## src/rtl/uart_rx.sv

```systemverilog
// uart_rx -- 8N1 serial receiver, LSB first, idle-high line.
//
// Deserialises the incoming line into bytes. Each byte is held in a
// single-entry holding register until the consumer acknowledges it.
// Bad stop bits and dropped bytes are reported through sticky flags.
//
// Ports
//   PCLK       in   system clock, rising edge
//   PRESET     in   synchronous active-high reset
//   rx         in   asynchronous serial line (idles high)
//   rd_ack     in   one-cycle pulse: consumer has taken data_out
//   err_clr    in   one-cycle pulse: clears frame_err and overrun
//   data_out   out  [7:0] holding-register byte
//   data_valid out  holding register contains an unread byte
//   frame_err  out  sticky: a frame ended with a low stop bit
//   overrun    out  sticky: a byte was dropped, holding register full
//   busy       out  receiver FSM is not idle
//
// Parameters
//   CLKS_PER_BIT  PCLK cycles per bit period (>= 4)
//   SYNC_STAGES   flops in the rx synchroniser (2 or 3)

module uart_rx #(
    parameter int CLKS_PER_BIT = 16,
    parameter int SYNC_STAGES  = 2
) (
    input  logic       PCLK,
    input  logic       PRESET,
    input  logic       rx,
    input  logic       rd_ack,
    input  logic       err_clr,
    output logic [7:0] data_out,
    output logic       data_valid,
    output logic       frame_err,
    output logic       overrun,
    output logic       busy
);

    localparam int CW = $clog2(CLKS_PER_BIT);
    localparam logic [CW-1:0] BAUD_LAST = CW'(CLKS_PER_BIT - 1);
    localparam logic [CW-1:0] HALF_LAST = CW'(CLKS_PER_BIT / 2 - 1);

    typedef enum logic [1:0] {
        S_IDLE,
        S_START,
        S_DATA,
        S_STOP
    } state_t;

    state_t                 state_q;
    logic [CW-1:0]          baud_q;
    logic [2:0]             bit_idx_q;
    logic                   busy_q;
    logic [7:0]             shift_q;
    logic [SYNC_STAGES-1:0] sync_q;
    logic                   rxs_prev_q;

    logic [7:0] data_q,  data_d;
    logic       valid_q, valid_d;
    logic       ferr_q,  ferr_d;
    logic       ovr_q,   ovr_d;

    logic rxs;
    logic stop_sample;
    logic commit;
    logic bad_stop;

    // Synchroniser flops reset to 1 so that reset never looks like a
    // start edge on a line that is idling high.
    assign rxs = sync_q[SYNC_STAGES-1];

    always_ff @(posedge PCLK) begin
        if (PRESET) begin
            sync_q     <= '1;
            rxs_prev_q <= 1'b1;
        end else begin
            sync_q     <= {sync_q[SYNC_STAGES-2:0], rx};
            rxs_prev_q <= rxs;
        end
    end

    // Receive FSM. busy_q is updated together with every state change so
    // that it always equals (state_q != S_IDLE) without extra decode.
    // A start needs a high-to-low transition of rxs: after a break the
    // line must be seen high again before another frame can begin.
    always_ff @(posedge PCLK) begin
        if (PRESET) begin
            state_q   <= S_IDLE;
            baud_q    <= '0;
            bit_idx_q <= '0;
            busy_q    <= 1'b0;
        end else begin
            case (state_q)
                S_IDLE: begin
                    if (!rxs && rxs_prev_q) begin
                        state_q <= S_START;
                        baud_q  <= '0;
                        busy_q  <= 1'b1;
                    end
                end
                S_START: begin
                    if (baud_q == HALF_LAST) begin
                        baud_q <= '0;
                        if (rxs) begin
                            // High at mid start bit: a glitch, not a frame.
                            state_q <= S_IDLE;
                            busy_q  <= 1'b0;
                        end else begin
                            state_q   <= S_DATA;
                            bit_idx_q <= '0;
                        end
                    end else begin
                        baud_q <= baud_q + CW'(1);
                    end
                end
                S_DATA: begin
                    if (baud_q == BAUD_LAST) begin
                        baud_q <= '0;
                        if (bit_idx_q == 3'd7) begin
                            // Index stays at 7 through STOP.
                            state_q <= S_STOP;
                        end else begin
                            bit_idx_q <= bit_idx_q + 3'd1;
                        end
                    end else begin
                        baud_q <= baud_q + CW'(1);
                    end
                end
                S_STOP: begin
                    if (baud_q == BAUD_LAST) begin
                        baud_q  <= '0;
                        state_q <= S_IDLE;
                        busy_q  <= 1'b0;
                    end else begin
                        baud_q <= baud_q + CW'(1);
                    end
                end
                default: begin
                    state_q <= S_IDLE;
                    baud_q  <= '0;
                    busy_q  <= 1'b0;
                end
            endcase
        end
    end

    // Data bits land directly in their final position, LSB first.
    always_ff @(posedge PCLK) begin
        if (state_q == S_DATA && baud_q == BAUD_LAST) begin
            shift_q[bit_idx_q] <= rxs;
        end
    end

    assign stop_sample = (state_q == S_STOP) && (baud_q == BAUD_LAST);
    assign commit      = stop_sample && rxs;
    assign bad_stop    = stop_sample && !rxs;

    // Holding register and sticky flags. Ordering matters: the clear and
    // acknowledge are applied first so a same-cycle set or commit wins.
    always_comb begin
        data_d  = data_q;
        valid_d = valid_q;
        ferr_d  = ferr_q;
        ovr_d   = ovr_q;

        if (err_clr) begin
            ferr_d = 1'b0;
            ovr_d  = 1'b0;
        end

        if (rd_ack) begin
            valid_d = 1'b0;
        end

        if (commit) begin
            if (!valid_q || rd_ack) begin
                data_d  = shift_q;
                valid_d = 1'b1;
            end else begin
                ovr_d = 1'b1;
            end
        end

        if (bad_stop) begin
            ferr_d = 1'b1;
        end
    end

    always_ff @(posedge PCLK) begin
        if (PRESET) begin
            data_q  <= 8'h00;
            valid_q <= 1'b0;
            ferr_q  <= 1'b0;
            ovr_q   <= 1'b0;
        end else begin
            data_q  <= data_d;
            valid_q <= valid_d;
            ferr_q  <= ferr_d;
            ovr_q   <= ovr_d;
        end
    end

    assign data_out   = data_q;
    assign data_valid = valid_q;
    assign frame_err  = ferr_q;
    assign overrun    = ovr_q;
    assign busy       = busy_q;

endmodule
```

## config.mk

```make
export PLATFORM = ihp-sg13g2
export DESIGN_NAME = uart_rx
export DESIGN_NICKNAME = d
export VERILOG_FILES = /design/src/rtl/uart_rx.sv
export SDC_FILE = /design/constraint.sdc
export NUM_CORES = 1
export LEC_CHECK = 0
export ABC_AREA = 1
export BUFFER_PORTS_ARGS = -buffer_cell sg13g2_buf_1
export CAP_MARGIN = 20
export CORE_MARGIN = 20
export CORE_UTILIZATION = 30
export DETAILED_ROUTE_END_ITERATION = 7
export GPL_TIMING_DRIVEN = 0
export PLACE_DENSITY = 0.51
export SLEW_MARGIN = 30
export SYNTH_ARGS = -nofsm -noshare
export SYNTH_HDL_FRONTEND = slang
export SYNTH_SLANG_ARGS = --single-unit
export TNS_END_PERCENT = 100
```

## constraint.sdc

```tcl
create_clock -name PCLK -period 1.2 [get_ports PCLK]
set_clock_uncertainty 0.15 [all_clocks]
set_input_delay 0.06 -clock PCLK [delete_from_list [all_inputs] [get_ports PCLK]]
set_output_delay 0.06 -clock PCLK [all_outputs]
set_load 0.01 [all_outputs]
```

==> run_results.csv, run 1 <==
group,metric,value,unit
drt,ant_nets,0,
flow_run,maxCapViolCount,0,
synth,yosysSeqAreaShare,53.47,%
critical_path,crit_chain,"nand2_2, nor2_2, nand2_2, nor2_2, nand2_2, nor2b_2, buf_8, buf_16, nand2_2, nand2_2, nor2_2",
critical_path,required,1.16,ns
min_path,min-delay-path-class,"primary input to register",
power,internal_power,1.945,mW
sta,hold_viol,0,
power,comb_power_share,15.8,%
power,leakage,350.4,nW
synth,syn_inst,196,
critical_path,worst-r2r-cell-count,11,
drt,remaining_drc_errors,0,
synth,ys_seq_elements,32,
cts,clock_sinks,32,
synth,synth_area_leaders,"dfrbpq_1 53%, nand2_1 11%, nor2_1 5.9%",
sta,drv_fanout,0,
min_path,worstHoldPathCells,5,
synth,ys_top_cells_by_count,"43 x nand2_1, 32 x dfrbpq_1, 24 x nor2_1",
grt,grt_overflow,0,
sta,rsz0062_at_grt,"yes",
place,dp_slack,-0.4141,ns
cells_and_area,num-fill-cells,620,
critical_path,cp-end-kind,"register",
power,seq_power_share,62.8,%
cts,cts_root_buf,"buf_4",
sta,fmax,0.8519,GHz
grt,grt.metal3_usage,6.725,%
sta,worst_pin_slew,0.2264,ns
cells_and_area,stdcell_area,3827,sq um
power,powerDensity,647.3,nW/um^2
drt,route.final.wire_length,4.899,mm
sta,period_share,97.82,%
sta,relSlewSlack,90.97,%
floorplanning,fp.dieW,138.9,microns
cells_and_area,n_antenna_cell,0,
critical_path,r2r-end,"data_out[4]",
critical_path,critPathKind,"register to register",
sta,hold_slack,0.09430,ns
synth,ys_types,20,
drt,drtIter0Drc,58,
place,dp_cells,247,
power,swShare,21.45,%
floorplanning,core-area,9299,sq um
sta,slew_violations,0,
power,max-vdd-ir-drop,0.005727,V
synth,postSynthAreaPerCell,14.96,sq um
grt,grt_max_degree,9,
cts,cts_max_path_buffers,2,
cells_and_area,stdcell_count,281,
grt,grt.total_usage,3.742,%
grt,first_global_vias,1423,
sta,timing.final.ws_setup,0.02620,ns
drt,firstDrtPassIters,4,
min_path,worstHoldStart,"PRESET",
cells_and_area,areaGrowthSynthToFinish,30.51,%
cells_and_area,ff_latch_area,1577,sq um
cells_and_area,layout-drive-gt1-share,22.42,%
critical_path,crit_slowest_cell,"dfrbpq_2",
min_path,hold_end,"state_q[0]",
power,clkPwrFrac,21.4,%
sta,setup_viol,0,
sta,tns,0,ns
cells_and_area,final_core_util,41.15,%
critical_path,critPathLaunchType,"register",
cts,cts_tree,"done",
cells_and_area,multi_input_area,1252,sq um
place,portBuffers,16,
drt,routedWlPerCell,17.43,microns
critical_path,r2r-start,"baud_q[0]",
critical_path,crit_arrival,1.13,ns
cts,clk_latency,0.22,ns
critical_path,crit_top_cell,"nand2_2",
critical_path,cp_slowest_stage_delay,0.19,ns
run_status,status,"completed",
grt,grt_pass1_wl,8.006,mm
synth,yosysWarnings,1,
place,dpl.hpwl,3.518,mm
place,place_congestion,0.4803,
power,fin_total_pwr,2.477,mW
critical_path,r2r_setup_slack,0.03,ns
floorplanning,pin_count,17,
floorplanning,num_rows,25,
power,p_switching,0.5314,mW
drt,vias,1373,
floorplanning,tap_cells,0,
floorplanning,dieArea,19280,sq um
grt,use_metal4,0,%
critical_path,path_max_fanout,8,
floorplanning,initial_core_util,31.53,%
cts,htree_levels,3,
floorplanning,fp.dieH,138.9,microns
grt,grt_most_used_layer,"Metal2",
synth,synth_top_area_share,53.47,%
grt,grt_antenna_before_repair,0,
cts,clkTransAtPathRegs,0.04,ns
cells_and_area,num-nets-final,288,
sta,layout_min_cycle_time,1.174,ns
synth,ys.flop_type,"dfrbpq_1",
cts,cts-buffers-inserted,9,
place,placed_area,3302,sq um
synth,synth_area,2932,sq um
synth,synth_most_common_cell,"nand2_1",
drt,vias_per_cell,4.886,
synth,yosysTopAreaCell,"dfrbpq_1",
grt,metal2_usage,8.418,%
[power by group through the flow]
stage	Clock, mW	Sequential (mW)	Combinational (mW)
6_report	0.530	1.55	0.392
5_1_grt	0.589	1.56	0.451
4_1_cts	0.554	1.55	0.347
3_5_place_dp	0	1.57	0.317
3_3_place_gp	0	1.57	0.314
2_1_floorplan	0	1.56	0.247
[layer usage]
metal	part of all wire [%]	wire length (microns)
Metal2	54	2652
Metal4	0.20	10
Metal5	0	0
Metal3	46	2236
[placed cells by master (no fill, tap or decap), types with 10 or more instances in the layout]
cell      netlist  layout
buf_1           0      34
buf_4           1      11
dfrbpq_1       32      27
inv_1          22      20
nand2_1        43      40
nand2_2         7      10
nor2_1         24      18
nor2_2         11      17
o21ai_1        13      13
tiehi           1      32
[worst max-delay path: cells and delay by family (launching register included)]
| family | cells | cell delay (ns) |
|---|---|---|
| buf+inv | 2 | 0.17 |
| simple gates | 9 | 0.53 |
| flops | 1 | 0.19 |
[repair_timing]
action,in CTS,in global routing
setup buffers,15,5
endpoints found under the setup margin,20,22
endpoints found under the hold margin,6,2
hold buffers,4,1
gates resized for setup,11,24
pin swaps,5,7
[registers in the layout, indices dropped and copies added (netlist names)]
register / count
data_out: 8
shift_q: 8
baud_q: 4
bit_idx_q: 3
state_q: 2
sync_q: 2
busy: 1
data_valid: 1
frame_err: 1
overrun: 1
rxs_prev_q: 1
[worst max-delay path by stage]
| stage | from | endpoint | slack, ns | cells after the start |
|---|---|---|---|---|
| 2_1_floorplan | baud_q[0] | data_out[4] | 0.04 | 10 |
| 3_3_place_gp | baud_q[0] | data_out[5] | -0.17 | 10 |
| 3_5_place_dp | baud_q[0] | data_out[4] | -0.41 | 11 |
| 4_1_cts | baud_q[0] | data_out[0] | -0.02 | 10 |
| 5_1_grt | baud_q[1] | data_out[4] | -0.06 | 11 |
| 6_report | baud_q[0] | data_out[4] | 0.03 | 11 |
[final cells by class]
| cell class | instances | area share [%] |
|---|---|---|
| Buffer | 3 | 1.612 |
| Clock buffer | 9 | 3.414 |
| Inverter | 23 | 3.509 |
| Multi-Input combinational cell | 137 | 32.72 |
| Sequential cell | 32 | 41.20 |
| Tie cell | 32 | 6.069 |
| Timing Repair Buffer | 45 | 11.47 |
[cell families (layout without fill, tap and decap cells)]
group	after synthesis	in the layout	synth area share [%]
other	1	32	0.2475
AO/OA/AOI/OAI	22	22	6.868
AND/OR/NAND/NOR	115	115	32.98
buffers and inverters	26	80	6.436
flip-flops	32	32	53.47
No activity file was read; power rests on OpenSTA's default activity.
==> run 2, diff against run 1 <==
SETUP_SLACK_MARGIN = 0.5   (was not set)
==> run 2 against run 1 <==
  * Largest power group unchanged
  * Critical endpoint is now state_q[0]
  * Final area increased by 12%
  * Critical path depth is the same
  * The flow now finishes with violations (negative hold slack, negative setup slack)
  * Non-clock buffer count rose by 26
  * Sequential power hardly changed
  * Highest routed layer unchanged
==> run_results.csv, run 2 (same netlist as run 1, synthesis figures left out) <==
group,metric,value,unit
cts,clock_sinks,32,
floorplanning,tap_cells,0,
floorplanning,core-area,9299,sq um
place,dp_slack,-0.3899,ns
floorplanning,fp.dieH,138.9,microns
power,max-vdd-ir-drop,0.004743,V
critical_path,r2r_setup_slack,-0.04,ns
sta,period_share,103.6,%
grt,grt_pass1_wl,8.560,mm
drt,routedWlPerCell,17.73,microns
cells_and_area,final_core_util,46.01,%
cells_and_area,areaGrowthSynthToFinish,45.92,%
grt,grt_overflow,0,
critical_path,r2r-end,"state_q[0]",
cells_and_area,mostFrequentLayoutCell,"buf_1",
sta,hold_slack,-0.1417,ns
critical_path,path_max_fanout,3,
place,portBuffers,16,
sta,slew_violations,0,
floorplanning,initial_core_util,31.53,%
cells_and_area,ff_latch_area,1584,sq um
cells_and_area,layout-drive-gt1-share,36.42,%
critical_path,critPathLaunchType,"register",
cts,cts_tree,"done",
cts,htree_levels,3,
floorplanning,fp.dieW,138.9,microns
cells_and_area,num-nets-final,314,
place,dpl.hpwl,3.583,mm
critical_path,crit_arrival,1.21,ns
cells_and_area,n_antenna_cell,0,
min_path,worstHoldPathCells,2,
place,place_congestion,0.4938,
grt,grt.total_usage,4.033,%
sta,drv_fanout,0,
power,leakage,332.6,nW
drt,firstDrtPassIters,4,
critical_path,cp-startpoint,"baud_q[0]",
sta,rsz0062_at_grt,"yes",
run_status,violations,"negative hold slack, negative setup slack",
cts,hold_buffers,1,
drt,drtIter0Drc,65,
critical_path,cp_slowest_stage_delay,0.19,ns
floorplanning,num_rows,25,
cells_and_area,multi_input_area,1354,sq um
sta,tns,-0.08327,ns
drt,route.final.wire_length,5.550,mm
sta,worst_pin_slew,0.1708,ns
drt,ant_nets,0,
cts,clk_latency,0.23,ns
drt,vias_per_cell,4.789,
min_path,min-delay-path-class,"primary input to register",
sta,fmax,0.8045,GHz
cells_and_area,final_cell_mix,"46 x buf_1, 34 x nand2_1, 32 x tiehi",
cts,cts_max_path_buffers,2,
floorplanning,dieArea,19280,sq um
sta,setup_viol,2,
critical_path,worst-r2r-cell-count,11,
place,placed_area,3369,sq um
sta,layout_min_cycle_time,1.243,ns
cts,cts-buffers-inserted,9,
cells_and_area,num-fill-cells,591,
sta,timing.final.ws_setup,-0.04301,ns
critical_path,crit_chain,"nand2_2, nor2_2, buf_1, buf_1, buf_2, nand2_2, nand2_2, nand3_1, nor2_2, nor2_2, nor2_1",
critical_path,r2r-start,"baud_q[0]",
grt,first_global_vias,1495,
critical_path,cp-end-kind,"register",
cells_and_area,stdcell_area,4278,sq um
critical_path,crit_slowest_cell,"dfrbpq_2",
sta,hold_viol,7,
grt,grt_antenna_before_repair,0,
floorplanning,pin_count,17,
sta,relSlewSlack,93.19,%
drt,vias,1499,
grt,grt_max_degree,9,
critical_path,required,1.16,ns
cts,clkTransAtPathRegs,0.04,ns
power,powerDensity,635.4,nW/um^2
critical_path,critPathKind,"register to register",
flow_run,maxCapViolCount,0,
cts,cts_root_buf,"buf_4",
run_status,status,"complete, but fails checks",
drt,remaining_drc_errors,0,
critical_path,crit_path_end,"state_q[0]",
run 2: cell types whose count changed in the layout (fill, tap and decap cells not counted), moves of 5 or more:
cell,previous run,this run
nor3_1,6,0
nor3_2,7,13
buf_2,3,18
buf_8,3,8
nand2_1,40,34
nand2_2,10,16
buf_1,34,46
run 2: final cells by class:
class,instances,area share (%)
Clock buffer,15,4.071
Buffer,3,1.442
Multi-Input combinational cell,137,31.64
Inverter,23,3.350
Sequential cell,32,37.02
Tie cell,32,5.428
Timing Repair Buffer,71,17.05
run 2: worst min path at each step:
stage               startpoint           end  slack, ns
floorplan               PRESET  bit_idx_q[0]      -0.04
global placement            rx     sync_q[0]       0.07
finish                  PRESET    data_valid      -0.14
detailed placement          rx     sync_q[0]       0.07
global route            PRESET    data_valid      -0.15
CTS                     PRESET    data_valid      -0.15
run 2: power by group:
| part | internal (mW) | total, mW | switching, mW |
|---|---|---|---|
| Clock | 0.330 | 0.613 | 0.282 |
| Combinational | 0.239 | 0.554 | 0.315 |
| Sequential | 1.52 | 1.55 | 0.0318 |
| Total | 2.09 | 2.72 | 0.629 |
run 2: repair_timing:
item / CTS / global route
pin swaps: 13 / 16
setup buffers: 34 / 16
setup endpoints to repair: 44 / 41
gates resized for setup: 59 / 16
endpoints found under the hold margin: 8 / 7
run 2: per-layer routing:
metal / vias up / part of all wire (%) / track usage, % / routed length (microns)
Metal5: - / 0 / 0 / 0
Metal1: 841 / - / - / -
Metal3: 20 / 44 / 6.579 / 2448
Metal4: 0 / 1.5 / 0 / 83
Metal2: 638 / 54 / 9.957 / 3018
run 2: stage by stage:
step	power, mW	instances
after floorplan	1.838	227
after detailed placement	1.912	247
after CTS	2.613	297
after global placement	1.913	243
final	2.718	313
after global routing	2.838	313
run 2: worst max-delay path: cells and delay by family, from the launching register on:
kind,cells,cell delay [ns]
buffers and inverters,3,0.22
flip-flops,1,0.19
AND/OR/NAND/NOR,8,0.57
==> run 3, diff against run 2 <==
ABC_AREA = 0   (was 1)
PLACE_DENSITY = 0.52   (was 0.51)
SLEW_MARGIN = not set   (was 30)
==> run 3 against run 2 <==
  * The run still ends with negative hold slack, negative setup slack unresolved
  * Register-to-register slack lost 0.09 ns
  * Count of clock-buffer cells in the layout grew 1
  * Core utilization grew 3.0 points
  * Synthesized area shrank 3.4%
  * Synthesized cell count shrank 19%
  * Via count shrank 10%
  * Routed wire length grew 0.97%
  * Global-route usage grew 0.19 points
  * Sequential share of layout area shrank 0.48 points
  * Final area grew 0.85%
==> run_results.csv, run 3 <==
group,metric,value,unit
cts,cts_max_path_buffers,2,
critical_path,cp-startpoint,"state_q[1]",
synth,postSynthAreaPerCell,17.93,sq um
place,dp_slack,-0.5340,ns
critical_path,worst-r2r-cell-count,10,
floorplanning,fp.dieH,137.2,microns
synth,yosysTopAreaCell,"dfrbpq_1",
run_status,status,"complete, but fails checks",
grt,grt_max_degree,9,
drt,routedWlPerCell,20.45,microns
grt,grt_antenna_before_repair,0,
cells_and_area,n_antenna_cell,0,
min_path,min-delay-path-class,"primary input to register",
cells_and_area,final_core_util,49.05,%
cells_and_area,areaGrowthSynthToFinish,52.34,%
sta,hold_viol,6,
sta,tns,-1.125,ns
synth,ys.flop_type,"dfrbpq_1",
synth,synth_area,2832,sq um
power,powerDensity,500.6,nW/um^2
drt,ant_nets,0,
cts,cts-buffers-inserted,9,
cells_and_area,final_cell_mix,"44 x buf_1, 32 x tiehi, 27 x dfrbpq_1",
cells_and_area,mostFrequentLayoutCell,"buf_1",
sta,relSlewSlack,91.36,%
critical_path,path_max_fanout,8,
critical_path,crit_slowest_cell,"dfrbpq_2",
synth,yosysSeqAreaShare,55.35,%
run_status,violations,"negative hold slack, negative setup slack",
synth,synth_area_leaders,"dfrbpq_1 55%, a21oi_1 5.8%, mux2_1 5.8%",
critical_path,crit_arrival,1.28,ns
flow_run,maxCapViolCount,0,
floorplanning,dieArea,18810,sq um
drt,drtIter0Drc,77,
cells_and_area,num-nets-final,274,
critical_path,critPathLaunchType,"register",
floorplanning,tap_cells,0,
critical_path,cp_slowest_stage_delay,0.19,ns
synth,ys_seq_elements,32,
critical_path,crit_chain,"buf_8, buf_16, nand4_1, buf_1, nor3_2, buf_8, buf_16, buf_16, nand2b_1, a21oi_2",
place,dpl.hpwl,3.500,mm
critical_path,crit_top_cell,"buf_16",
critical_path,r2r-start,"state_q[1]",
critical_path,crit_family,"buffers and inverters",
drt,vias,1343,
cts,clock_sinks,32,
sta,worst_pin_slew,0.2166,ns
critical_path,critPathKind,"register to register",
min_path,hold_end,"overrun",
synth,ys_types,24,
grt,first_global_vias,1356,
synth,syn_inst,158,
cts,htree_levels,3,
sta,timing.final.ws_setup,-0.1363,ns
critical_path,required,1.15,ns
place,portBuffers,16,
critical_path,r2r_setup_slack,-0.14,ns
cts,cts_root_buf,"buf_4",
cts,clk_latency,0.22,ns
cts,hold_buffers,2,
min_path,worstHoldStart,"err_clr",
cts,cts_tree,"done",
sta,hold_slack,-0.09779,ns
sta,period_share,111.4,%
sta,slew_violations,0,
sta,fmax,0.7484,GHz
power,fin_total_pwr,2.160,mW
sta,drv_fanout,0,
floorplanning,num_rows,24,
grt,grt_overflow,0,
min_path,worstHoldPathCells,4,
cells_and_area,layout-drive-gt1-share,32.48,%
critical_path,r2r-end,"data_out[4]",
power,leakage,310.0,nW
cts,clkTransAtPathRegs,0.04,ns
synth,ys_top_cells_by_count,"32 x dfrbpq_1, 18 x a21oi_1, 18 x nand2_1",
grt,grt.total_usage,4.220,%
synth,synth_top_area_share,55.35,%
floorplanning,fp.dieW,137.2,microns
synth,synth_most_common_cell,"dfrbpq_1",
floorplanning,core-area,8796,sq um
critical_path,cp-end-kind,"register",
power,max-vdd-ir-drop,0.005194,V
place,place_congestion,0.4780,
drt,route.final.wire_length,5.604,mm
sta,layout_min_cycle_time,1.336,ns
drt,vias_per_cell,4.901,
synth,yosysWarnings,1,
drt,firstDrtPassIters,5,
cells_and_area,num-fill-cells,527,
critical_path,path_buf_inv,6,
drt,remaining_drc_errors,0,
sta,rsz0062_at_grt,"yes",
sta,setup_viol,14,
floorplanning,pin_count,17,
grt,grt_pass1_wl,8.510,mm
floorplanning,initial_core_util,32.20,%
-- run 3: cell types whose count changed after synthesis, sizes merged, moves of 3 or more --
| cell | delta |
|---|---|
| nand2b | +7 |
| and2 | +3 |
| nor3 | -10 |
| buf | +5 |
| mux2 | +9 |
| a21oi | +10 |
| o21ai | -8 |
| or2 | +6 |
| nor2 | -18 |
| nand3 | -4 |
| nand2 | -32 |
| inv | -16 |
-- run 3: area by class of cell --
type,instances,area [sq um],share of cell area [%]
multi-input combinational,110,1214,28.13
clock buffer,16,181.4,4.205
sequential,32,1577,36.54
buffer,8,177.8,4.121
timing repair buffer,69,892.7,20.69
tie,32,232.2,5.383
inverter,7,39.92,0.9251
-- run 3: kinds of logic (layout without fill, tap and decap cells) --
group	after synthesis	count (layout)	share of synthesized area (%)
xor+xnor	2	2	1.025
mux	9	9	5.766
flops	32	32	55.35
compound gates	28	28	9.542
other cells	1	32	0.2563
buf+inv	15	100	6.535
simple gates	71	71	21.53
-- run 3: tightest hold or removal path, cell delays in order --
cell and delay, ns:
buf_1 0.05, inv_1 0.04, nand2_1 0.03, a21oi_1 0.06
-- run 3: how the worst max path moves through the flow --
| stage | cells past startpoint | slack [ns] | to |
|---|---|---|---|
| 3_3_place_gp | 5 | -0.21 | data_out[5] |
| 3_5_place_dp | 8 | -0.53 | data_out[4] |
| 5_1_grt | 10 | -0.21 | data_out[4] |
| 2_1_floorplan | 5 | 0.07 | shift_q[6] |
| 4_1_cts | 11 | -0.09 | data_valid |
| 6_report | 10 | -0.14 | data_out[4] |
-- run 3: where the power goes --
part           total, mW  internal (mW)  switching (mW)
clock              0.615          0.340           0.275
combinational     0.0985         0.0487          0.0498
sequential          1.45           1.44         0.00345
total               2.16           1.83           0.329
-- run 3: layer usage --
layer	vias to the layer above	global-route usage [%]	wire, microns
Metal3	37	6.087	2260
Metal2	553	11.48	3153
Metal1	753	-	-
Metal5	-	0	0
Metal4	0	0	190
-- run 3: through the flow --
stage	std cells	cell area (sq um)
finish	274	4315
global route	274	4315
floorplan	189	3084
detailed placement	212	3251
global placement	205	3201
CTS	263	4077
-- run 3: repair_timing --
item | CTS | global route
endpoints found under the setup margin | 42 | 43
endpoints found under the hold margin | 6 | 2
gates resized for setup | 63 | 24
pin swaps | 12 | 13
setup buffers | 33 | 11
gates cloned | 0 | 0
